**config.mk**
```make
export PLATFORM = ihp-sg13g2
export DESIGN_NAME = serial_adder_ctrl
export DESIGN_NICKNAME = d
export VERILOG_FILES = /design/src/rtl/serial_adder_ctrl_pkg.sv /design/src/rtl/serial_adder_ctrl_full_adder.sv /design/src/rtl/serial_adder_ctrl.sv
export SDC_FILE = /design/constraint.sdc
export NUM_CORES = 1
export LEC_CHECK = 0
export ABC_AREA = 1
export BUFFER_PORTS_ARGS = -buffer_cell sg13g2_buf_2
export CAP_MARGIN = 20
export CORE_MARGIN = 18
export CORE_UTILIZATION = 35
export DETAILED_ROUTE_END_ITERATION = 10
export REMOVE_ABC_BUFFERS = 1
export SLEW_MARGIN = 20
export SYNTH_ARGS = -nofsm -noshare
export SYNTH_HDL_FRONTEND = slang
export SYNTH_SLANG_ARGS = --single-unit
export TNS_END_PERCENT = 20
```
**constraint.sdc**
```tcl
create_clock -name clk -period 1.3 [get_ports clk]
set_input_delay 0.065 -clock clk [delete_from_list [all_inputs] [get_ports clk]]
set_output_delay 0.065 -clock clk [all_outputs]
set_load 0.01 [all_outputs]
```
**src/rtl/serial_adder_ctrl_pkg.sv**
```systemverilog
// Shared definitions for the bit-serial adder controller: FSM state encoding,
// the widest supported operand and the bit-counter sizing helper.
package adder_pkg;

    localparam int MAX_WIDTH = 32;

    // 2'd3 is unused; the controller treats it as IDLE.
    typedef enum logic [1:0] {
        IDLE = 2'd0,
        RUN  = 2'd1,
        DONE = 2'd2
    } state_t;

    // Width of the bit counter for a given operand width (never below 1 bit).
    function automatic int cnt_width(input int w);
        return (w < 2) ? 1 : $clog2(w);
    endfunction

endpackage : adder_pkg

```
**src/rtl/serial_adder_ctrl_full_adder.sv**
```systemverilog
// Single-bit full adder cell, time-shared by the serial controller.
module full_adder (
    input  logic a,
    input  logic b,
    input  logic c_in,
    output logic sum,
    output logic c_out
);

    // Plain combinational sum and carry.
    always_comb begin
        sum   = a ^ b ^ c_in;
        c_out = (a & b) | (c_in & (a ^ b));
    end

endmodule : full_adder

```
**src/rtl/serial_adder_ctrl.sv**
```systemverilog
// Bit-serial adder/subtractor controller. Operands are accepted in IDLE,
// summed LSB-first one bit per clock through one full_adder cell in RUN, and
// the result with carry and signed overflow is held in DONE until taken.
module serial_adder_ctrl
    import adder_pkg::*;
#(
    parameter int WIDTH = 8
) (
    input  logic             clk,
    input  logic             rst,
    input  logic             in_valid,
    output logic             in_ready,
    input  logic [WIDTH-1:0] a,
    input  logic [WIDTH-1:0] b,
    input  logic             c_in,
    input  logic             op_sub,
    output logic             out_valid,
    input  logic             out_ready,
    output logic [WIDTH-1:0] sum,
    output logic             c_out,
    output logic             ovf
);

    localparam int CW = cnt_width(WIDTH);
    localparam logic [CW-1:0] LAST = CW'(WIDTH - 1);

    if (WIDTH < 2 || WIDTH > MAX_WIDTH) begin : g_bad_width
        $error("serial_adder_ctrl: WIDTH must be in 2..32");
    end

    state_t          state;
    logic [WIDTH-1:0] sh_a;
    logic [WIDTH-1:0] sh_b;
    logic            carry;
    logic [CW-1:0]   cnt;
    logic            fa_sum;
    logic            fa_cout;

    full_adder u_fa (
        .a     (sh_a[0]),
        .b     (sh_b[0]),
        .c_in  (carry),
        .sum   (fa_sum),
        .c_out (fa_cout)
    );

    // Controller FSM: operand capture, one bit per clock, result hand-off.
    always_ff @(posedge clk) begin
        if (rst) begin
            state     <= IDLE;
            in_ready  <= 1'b1;
            out_valid <= 1'b0;
            sum       <= '0;
            c_out     <= 1'b0;
            ovf       <= 1'b0;
            cnt       <= '0;
            sh_a      <= '0;
            sh_b      <= '0;
            carry     <= 1'b0;
        end else begin
            case (state)
                IDLE: begin
                    in_ready  <= 1'b1;
                    out_valid <= 1'b0;
                    if (in_valid && in_ready) begin
                        // Subtraction is A + ~B + 1: invert B here, seed carry with 1.
                        sh_a     <= a;
                        sh_b     <= op_sub ? ~b : b;
                        carry    <= op_sub ? 1'b1 : c_in;
                        cnt      <= '0;
                        sum      <= '0;
                        in_ready <= 1'b0;
                        state    <= RUN;
                    end
                end
                RUN: begin
                    sh_a  <= sh_a >> 1;
                    sh_b  <= sh_b >> 1;
                    sum   <= {fa_sum, sum[WIDTH-1:1]};
                    carry <= fa_cout;
                    if (cnt == LAST) begin
                        // MSB step: carry register still holds the carry into the MSB.
                        ovf       <= carry ^ fa_cout;
                        c_out     <= fa_cout;
                        out_valid <= 1'b1;
                        state     <= DONE;
                    end else begin
                        cnt <= cnt + CW'(1);
                    end
                end
                DONE: begin
                    if (out_ready) begin
                        out_valid <= 1'b0;
                        in_ready  <= 1'b1;
                        state     <= IDLE;
                    end
                end
                default: begin
                    in_ready  <= 1'b1;
                    out_valid <= 1'b0;
                    state     <= IDLE;
                end
            endcase
        end
    end

endmodule : serial_adder_ctrl

```
==> run metrics, run 1 <==
Worst EP required approximately 1.4 ns; first-pass GRT wire length 8805 um; register area around 1700 um2; distinct cell type count after synthesis 25; status finished clean; critical path class register to register; Starting DRT DRC Count between 70 and 80; Worst VDD drop just under 7 mV; NumNets Final between 200 and 300; multiplexer share of the synthesized area 0%; WP data arrival around 1.1 ns; num rows 24; Pins Over Slew Limit 0; post-CTS sizing 0; CTS root buffer buf_4; PD cells slightly above 600 nW/um2; drt total wl 5503 um; synth-to-layout area growth 22.96%; HPWL Detailed between 4000 and 5000 um; Post-DP Area between 3000 and 4000 um2; number of buffers created by CTS 9; slew margin rel. about nine tenths; Core Util, Final 44.74%; Avg Inst Size Synth between 15 and 20 um2; post-synthesis compound-gate area fraction 20.12%; cell area after synthesis between 3000 and 4000 um2; # setup viols final 0; layout cell share with drive strength beyond 1 18.68%; CP Capture Type register; CTS max path bufs 2; CP top delay family buffers and inverters; Setup Skew a little over 0.004 ns; H-tree lvl count 3; Fmax around 1000 MHz; n_taps 0; Max-cap violations 0; Vias/cell about 5.2; Place WS around 0.30 ns; total gr overflow 0; worst slew pin tran ~0.29 ns; io pins 34; setup repair after global routing missed its margin no; initial antenna violation count 0; Sink Count 34; crit share post-route between 70% and 80%; Post-Synthesis Cells roughly 190; Final min period 1.006 ns; Clk Latency, worst-skew pair around 0.22 ns; vias in the first global route 1494; CTS tree done; yosys warns 1; Initial DRT Pass Iterations 4; Reg clk slew, reported paths roughly 0.040 ns; PortBufs 33; post-synthesis simple-gate area fraction 16.00%; Worst Setup Slack, final 0.2938 ns; crit path max-delay cell type dfrbpq_1; Final Wtd Congestion 0.4838; HP Class input pin to register; # DRC 0; max-fanout violation count 0; WL/cell roughly 20 um; setup TNS 0 ns; sequential fraction of the synthesis area a little over half; fill count about 550; remaining antenna violation count 0; crit path max fanout 8; XOR/XNOR Fraction of Synth Area 3.778%; vias roughly 1400; Setup Buffers After CTS 0; total die area 16820 um2; Initial Utilization between 30% and 40%; CORE AREA approximately 8400 um2; CTS Hold Bufs 0; gr usage total 4.761%; multi-input logic area around 1200 um2; dominant combinational cell family by area after synthesis compound AO/OA/AOI/OAI gates; Leakage approximately 0.30 uW; Startpoint Class register; pin count of the biggest net entering global routing 9; cells along the critical path inv_1, nand2_2, inv_2, buf_1, a22oi_1, nor2_1; Die H between 100 and 150 um; Die W 129.7 um; post-route cell area approximately 3800 um2; CP max stage delay 0.21 ns; CP Buf/Inv Count 3; Final Hold Viols 0; diode count 0; number of synthesized register bits 34
==> path summary, 6_finish.rpt <==
check / from / to / slack [ns] / cells past startpoint
max: state[1]$_SDFFE_PP0P_ / sum[6]$_SDFFE_PP0P_ / 0.29 / 6
min: a[7] / sh_a[7]$_SDFFE_PP0P_ / 0.04 / 3
min reg2reg: cnt[0]$_SDFFE_PP0P_ / cnt[0]$_SDFFE_PP0P_ / 0.31 / 1
max reg2reg: state[1]$_SDFFE_PP0P_ / sum[6]$_SDFFE_PP0P_ / 0.29 / 6
==> cells in the final DEF, fill, tap and decap left out, drive strengths merged <==
master / Yosys / layout
buf: 9 / 57
tiehi: 1 / 34
nand4: 1 / 1
xor2: 7 / 7
a21oi: 42 / 42
a22oi: 8 / 8
dfrbpq: 34 / 34
a21o: 1 / 1
o21ai: 14 / 14
nand2b: 1 / 1
nor3: 2 / 2
nor2b: 13 / 13
nand3b: 1 / 1
nand2: 23 / 23
xnor2: 1 / 1
inv: 11 / 17
nor2: 11 / 11
or2: 1 / 1
nand3: 5 / 5
==> layout make-up <==
class | count | area share (%)
clock buffer | 9 | 3.457
clock inverter | 6 | 0.8641
inverter | 11 | 1.824
multi-input combinational | 131 | 32.45
sequential | 34 | 44.07
tie | 34 | 6.529
timing repair buffer | 48 | 10.80
==> cells in the mapped netlist (all sizes together) <==
master / number / area, um2
a21o: 1 / 12.70
a21oi: 42 / 391.9
a22oi: 8 / 86.79
buf: 9 / 105.2
dfrbpq: 34 / 1666
inv: 11 / 68.95
nand2: 23 / 174.2
nand2b: 1 / 9.072
nand3: 5 / 45.36
nand3b: 1 / 12.70
nand4: 1 / 10.89
nor2: 11 / 79.83
nor2b: 13 / 117.9
nor3: 2 / 32.66
o21ai: 14 / 127.0
or2: 1 / 9.072
tiehi: 1 / 7.258
xnor2: 1 / 14.52
xor2: 7 / 101.6
==> layer usage <==
layer | vias up | wire length [um] | global-route usage (%)
Metal5 | - | 0 | 0
Metal4 | 0 | 60 | 0
Metal3 | 14 | 2423 | 7.458
Metal2 | 612 | 3019 | 12.19
Metal1 | 796 | - | -
==> where the power goes <==
group	total, uW	internal [uW]	switching [uW]
combinational	246	101	145
sequential	1530	1500	27.7
clock	526	267	259
==> per-stage QoR <==
step | hold WS [ns] | total power [uW] | instances
6_report | 0.04294 | 2298 | 273
5_1_grt | 0.02839 | 2399 | 273
4_1_cts | 0.03560 | 2316 | 273
3_5_place_dp | 0.2785 | 1786 | 258
3_3_place_gp | 0.2729 | 1783 | 258
2_1_floorplan | 0.1177 | 1691 | 210
==> logic make-up (layout without fill, tap and decap cells) <==
| logic type | Yosys count | count (layout) |
|---|---|---|
| compound gates | 65 | 65 |
| simple gates | 58 | 58 |
| flops | 34 | 34 |
| buf+inv | 20 | 74 |
| xor+xnor | 8 | 8 |
| other cells | 1 | 34 |
==> sequential cells by signal, indices dropped and copies added, names as in the netlist <==
signal     count
in_ready       1
sh_a           8
carry          1
ovf            1
out_valid      1
c_out          1
state          2
sh_b           8
cnt            3
sum            8
==> worst reg2reg max path, stage delays in order (launching register included) <==
cell	delay, ns
dfrbpq_1	0.21
inv_1	0.07
nand2_2	0.15
inv_2	0.10
buf_1	0.17
a22oi_1	0.11
nor2_1	0.07
(Power assumes the default switching activity.)
==> run 2: changes to the inputs <==
ABC_AREA = 0   (was 1)
clock period = 1 ns   (was 1.3 ns; I/O delays follow)
==> run metrics, run 2 <==
HP Class input pin to register; critical path class register to register; Tot Pwr 2940 uW (+28%); top flop regs sh_a: 8 flops, sh_b: 8 flops, sum: 8 flops; gr usage total 4.827% (+0.066 points); WP data arrival 1.04 ns (-0.07 ns); fill count 512 (-6.1%); leading cell type in the layout, fill and taps excluded buf_2; cell taking the most area after synthesis dfrbpq_1; dominant combinational cell family by area after synthesis simple AND/OR/NAND/NOR gates; num rows 24 (unchanged); max-fanout violation count 0 (unchanged); Worst VDD drop 8.069 mV (+18%); post-CTS sizing 0 (unchanged); Leakage 0.3012 uW (+0.36%); total gr overflow 0 (unchanged); layout cell share with drive strength beyond 1 20.37% (+1.7 points); cell area after synthesis 3065 um2 (-0.30%); Starting DRT DRC Count 51 (-33%); Metal4 wire length 11 um (-82%); Final Hold Viols 0 (unchanged); grt Metal4 use 0% (unchanged); # setup viols final 0 (unchanged); CP Capture Type register; Pins Over Slew Limit 0 (unchanged); Die H 129.6 um (-0.11%); Critical Path Start state[0]$_SDFFE_PP0P_; crit share post-route 93.28% (+16 points); HPWL Detailed 4299 um (+0.53%); diode count 0 (unchanged); first-pass GRT wire length 8769 um (-0.41%); CTS tree done; Die W 129.6 um (-0.11%); WL/cell 20.05 um (-0.54%); Synth top area share 54.36% (+0.17 points); Core Util, Final 45.90% (+1.2 points); Worst R2R End sh_a[5]$_SDFFE_PP0P_; Initial Utilization 36.28% (-0.11 points); vias 1380 (-3.0%); multiplexer share of the synthesized area 4.145% (+4.1 points); count leader, synth dfrbpq_1; Post-synth top cells 34 x dfrbpq_1, 31 x nor2_1, 17 x a21oi_1; worst hold start rst; # DRC 0 (unchanged); Setup Buffers After CTS 0 (unchanged); sequential fraction of the synthesis area 54.36% (+0.17 points); synth top area cells dfrbpq_1 54%, nor2_1 7.3%, a22oi_1 5.7%, a21oi_1 5.0%, xor2_1 4.3%; vias in the first global route 1462 (-2.1%); pin count of the biggest net entering global routing 9 (unchanged); PortBufs 33 (unchanged); H-tree lvl count 3 (unchanged); number of synthesized register bits 34 (unchanged); Post-Synthesis Cells 178 (-4.3%); Final min period 0.9328 ns (-0.07338 ns); status finished clean; post-synthesis compound-gate area fraction 11.88% (-8.2 points); Final Wtd Congestion 0.4792 (-0.95%); initial antenna violation count 0 (unchanged); ys flop type dfrbpq_1; drt total wl 5413 um (-1.6%); FF-to-FF Start state[0]$_SDFFE_PP0P_; XOR/XNOR Fraction of Synth Area 5.211% (+1.4 points); distinct cell type count after synthesis 26 (+4.0%); Sink Count 34 (unchanged); Reg clk slew, reported paths 0.04 ns (about the same); GRT busiest layer Metal2; Worst EP required 1.10 ns (-0.30 ns); slew margin rel. 93.86% (+5.6 points); n_taps 0 (unchanged); CTS max path bufs 2 (unchanged); R2R cell count 5 (-1); crit path max fanout 7 (-1); GR Util Metal2 11.91% (-0.27 points); Max-cap violations 0 (unchanged); Fmax 1072 MHz (+7.9%); CTS root buffer buf_4; Vias/cell 5.111 (-1.9%); yosys warns 1 (unchanged); io pins 34 (unchanged); total die area 16790 um2 (-0.22%); wl on Metal2 3019 um (unchanged); Startpoint Class register; number of buffers created by CTS 9 (unchanged); most frequent cells in the layout 36 x buf_2, 34 x tiehi, 33 x dfrbpq_1; Clk Latency, worst-skew pair 0.22 ns (about the same); Initial DRT Pass Iterations 4 (unchanged); remaining antenna violation count 0 (unchanged); PD cells 758.3 nW/um2 (+25%); r2r setup slk 0.07 ns (-0.23 ns); worst slew pin tran 0.1540 ns (-0.1394 ns); WL Metal3 2381 um (-1.7%); Avg Inst Size Synth 17.22 um2 (+4.2%); CTS Hold Bufs 0 (unchanged); crit path to sh_a[5]$_SDFFE_PP0P_; Metal3 Use GR 7.865% (+0.41 points); post-synthesis simple-gate area fraction 20.49% (+4.5 points); synth-to-layout area growth 26.52%; CORE AREA 8448 um2 (unchanged); NumNets Final 288 (-1.0%); Setup Skew 0.005530 ns (+0.001381 ns)
[run 2: changes by cell type after synthesis, moves of 6 or more]
cell	change
mux2_1	+7
nor3_1	+10
inv_1	-6
nor2_1	+20
nor2b_1	-11
o21ai_1	-10
a22oi_1	+8
a21oi_1	-23
nand2_1	-8
[run 2: kinds of logic after synthesis]
| kind of cell | count (synthesis) |
|---|---|
| AOI/OAI and AO/OA | 37 |
| xor gates and xnor gates | 11 |
| buffers and inverters | 14 |
| DFF | 34 |
| muxes | 7 |
| other | 1 |
| and+or+nand+nor | 74 |
[run 2: power breakdown]
part	total (uW)	internal, uW	switching [uW]
Sequential	1960	1930	34.8
Clock	682	347	334
Combinational	297	141	156
Total	2940	2410	525
[run 2: area by class of cell]
type,count,area (um2),area share [%]
flip-flops and latches,34,1667,43.00
multi-input cells,129,1288,33.22
repair buffers,56,500.8,12.92
tie cells,34,246.8,6.364
clock buffers,9,130.6,3.369
clock inverters,6,32.66,0.8423
inverters,2,10.89,0.2808
[run 2: worst max-delay path, stage by stage (launching register included)]
cell and delay (ns):
dfrbpq_2 0.20, nor2b_2 0.17, buf_2 0.16, mux2_1 0.17, nor2_1 0.07, nor3_1 0.04
[run 2: worst min path at each step]
stage | to | slack, ns | cells past startpoint
2_1_floorplan | carry$_SDFFE_PP0P_ | 0.10 | 1
3_3_place_gp | sum[2]$_SDFFE_PP0P_ | 0.24 | 2
3_5_place_dp | sum[2]$_SDFFE_PP0P_ | 0.25 | 2
4_1_cts | sum[2]$_SDFFE_PP0P_ | 0.006 | 2
5_1_grt | sum[2]$_SDFFE_PP0P_ | 0.007 | 2
6_report | sum[2]$_SDFFE_PP0P_ | 0.01 | 2
[run 2: per-stage QoR]
step	hold WS [ns]	std cells	instance area, um2	setup WS, ns	TNS [ns]
final	0.01394	270	3877	0.06721	0
after global routing	0.006785	270	3877	-0.00008038	-0.00008038
after CTS	0.005578	270	3852	0.003229	0
after detailed placement	0.2464	255	3689	0.01807	0
after global placement	0.2412	255	3689	0.02445	0
after floorplan	0.1027	199	3202	-0.3067	-2.035
[run 2: routing by layer]
metal | up-vias | part of all wire (%)
Metal5 | - | 0
Metal4 | 0 | 0.20
Metal3 | 6 | 44
Metal2 | 590 | 56
Metal1 | 784 | -
==> run 3: changes to the inputs <==
==> constraint.sdc (replaced) <==
create_clock -name clk -period 1 [get_ports clk]
set_input_delay 0.1 -clock clk [delete_from_list [all_inputs] [get_ports clk]]
set_output_delay 0.1 -clock clk [all_outputs]
set_load 0.01 [all_outputs]
==> run metrics, run 3 (synthesis gave the netlist of run 2 again) <==
Leakage 0.2940 uW (-2.4%); gr usage total 4.933% (+0.11 points); Initial Utilization 36.28% (unchanged); pin count of the biggest net entering global routing 9 (unchanged); PD cells 754.3 nW/um2 (-0.54%); # DRC 0 (unchanged); Max-cap violations 0 (unchanged); Critical Path Start state[0]$_SDFFE_PP0P_; crit path max fanout 7 (unchanged); HP Class input pin to register; wl on Metal2 3070 um (+1.7%); worst slew pin tran 0.1660 ns (+0.01206 ns); Worst R2R End sh_a[0]$_SDFFE_PP0P_; Worst EP required 1.10 ns (about the same); crit path to sh_a[0]$_SDFFE_PP0P_; n_taps 0 (unchanged); WP data arrival 1.04 ns (about the same); leading cell type in the layout, fill and taps excluded buf_2; FF-to-FF Start state[0]$_SDFFE_PP0P_; Die H 129.6 um (unchanged); R2R cell count 5 (unchanged); Die W 129.6 um (unchanged); Sink Count 34 (unchanged); Final Hold Viols 0 (unchanged); Worst Setup Slack, final 0.06481 ns (-0.002397 ns); remaining antenna violation count 0 (unchanged); Final min period 0.9352 ns (+0.002397 ns); H-tree lvl count 3 (unchanged); Startpoint Class register; vias in the first global route 1476 (+0.96%); initial antenna violation count 0 (unchanged); multi-input logic area 1281 um2 (-0.56%); CORE AREA 8448 um2 (unchanged); vias 1400 (+1.4%); critical path class register to register; r2r setup slk 0.06 ns (about the same); PortBufs 33 (unchanged); CP Capture Type register; number of buffers created by CTS 9 (unchanged); top flop regs sh_a: 8 flops, sh_b: 8 flops, sum: 8 flops; diode count 0 (unchanged); Place WS 0.01902 ns (+0.0009527 ns); num rows 24 (unchanged); Vias/cell 5.128 (+0.33%); Tot Pwr 2937 uW (-0.12%); worst hold start rst; Fmax 1069 MHz (-0.26%); most frequent cells in the layout 37 x buf_2, 34 x tiehi, 33 x dfrbpq_1; io pins 34 (unchanged); CTS max path bufs 2 (unchanged); slew margin rel. 93.38% (-0.48 points); max-fanout violation count 0 (unchanged); total die area 16790 um2 (unchanged); CTS root buffer buf_4; status finished clean; NumNets Final 291 (+1.0%); Pins Over Slew Limit 0 (unchanged); CTS tree done; Final Wtd Congestion 0.4781 (-0.23%); Setup Skew 0.003885 ns (-0.001645 ns); Clk Latency, worst-skew pair 0.22 ns (about the same); HPWL Detailed 4298 um (about the same); Starting DRT DRC Count 62 (+22%); synth-to-layout area growth 27.06%; WL Metal3 2390 um (+0.38%); first-pass GRT wire length 8834 um (+0.74%); # setup viols final 0 (unchanged); WL/cell 20.11 um (+0.29%); Reg clk slew, reported paths 0.04 ns (about the same); crit share post-route 93.52% (+0.24 points); fill count 546 (+6.6%); register area 1667 um2 (unchanged); layout cell share with drive strength beyond 1 20.15% (-0.22 points); total gr overflow 0 (unchanged); Core Util, Final 46.09% (+0.19 points); CTS Hold Bufs 0 (unchanged); Initial DRT Pass Iterations 4 (unchanged); Worst VDD drop 4.625 mV (-43%); setup repair after global routing missed its margin no; drt total wl 5489 um (+1.4%); Metal4 wire length 28 um (+150%)
run 3: cell count changes in the layout (fill, tap and decap cells not counted), sizes merged:
| cell | delta |
|---|---|
| buf | +3 |
run 3: worst min-delay path by stage:
stage                                 to  slack, ns  depth (start not counted)
floorplan             carry$_SDFFE_PP0P_       0.15                          1
global placement    sh_b[2]$_SDFFE_PP0P_       0.29                          2
detailed placement   sum[3]$_SDFFE_PP0P_       0.29                          2
CTS                  sum[3]$_SDFFE_PP0P_       0.05                          2
global route         sum[3]$_SDFFE_PP0P_       0.05                          2
finish               sum[3]$_SDFFE_PP0P_       0.06                          2
run 3: metal layers:
metal   vias up  share of wire, %  global-route usage (%)
Metal3       12                44                   7.756
Metal4        0              0.51                       0
Metal2      598                56                   12.54
Metal5        -                 0                       0
Metal1      790                 -                       -
run 3: power breakdown:
group	total, uW	internal [uW]	switching, uW
Clock	677	347	329
Combinational	299	142	157
Sequential	1960	1930	34.7
Total	2940	2420	520
run 3: layout make-up:
cell class	count	share of cell area, %
clock buffer	9	3.355
clock inverter	6	0.8388
inverter	2	0.2796
multi-input combinational	129	32.90
sequential	34	42.82
tie	34	6.337
timing repair buffer	59	13.47
run 3: what timing repair did:
item,CTS,global route
hold endpoints to repair,0,0
pin swaps,0,1
gates resized for setup,1,6
setup buffers,0,3
setup endpoints to repair,1,20
run 3: worst max-delay path: stages, from the launching register on:
cell	delay (ns)
dfrbpq_2	0.20
nor2b_2	0.16
buf_2	0.16
mux2_1	0.18
nor2_1	0.06
nor3_1	0.04
run 3: metrics by stage:
| step | cell area (um2) | hold slack, ns | TNS, ns | instances |
|---|---|---|---|---|
| 3_5_place_dp | 3689 | 0.2907 | 0 | 255 |
| 3_3_place_gp | 3689 | 0.2873 | 0 | 255 |
| 4_1_cts | 3854 | 0.04985 | 0 | 270 |
| 2_1_floorplan | 3202 | 0.1527 | -2.035 | 199 |
| 5_1_grt | 3894 | 0.04729 | 0 | 273 |
| 6_report | 3894 | 0.05685 | 0 | 273 |
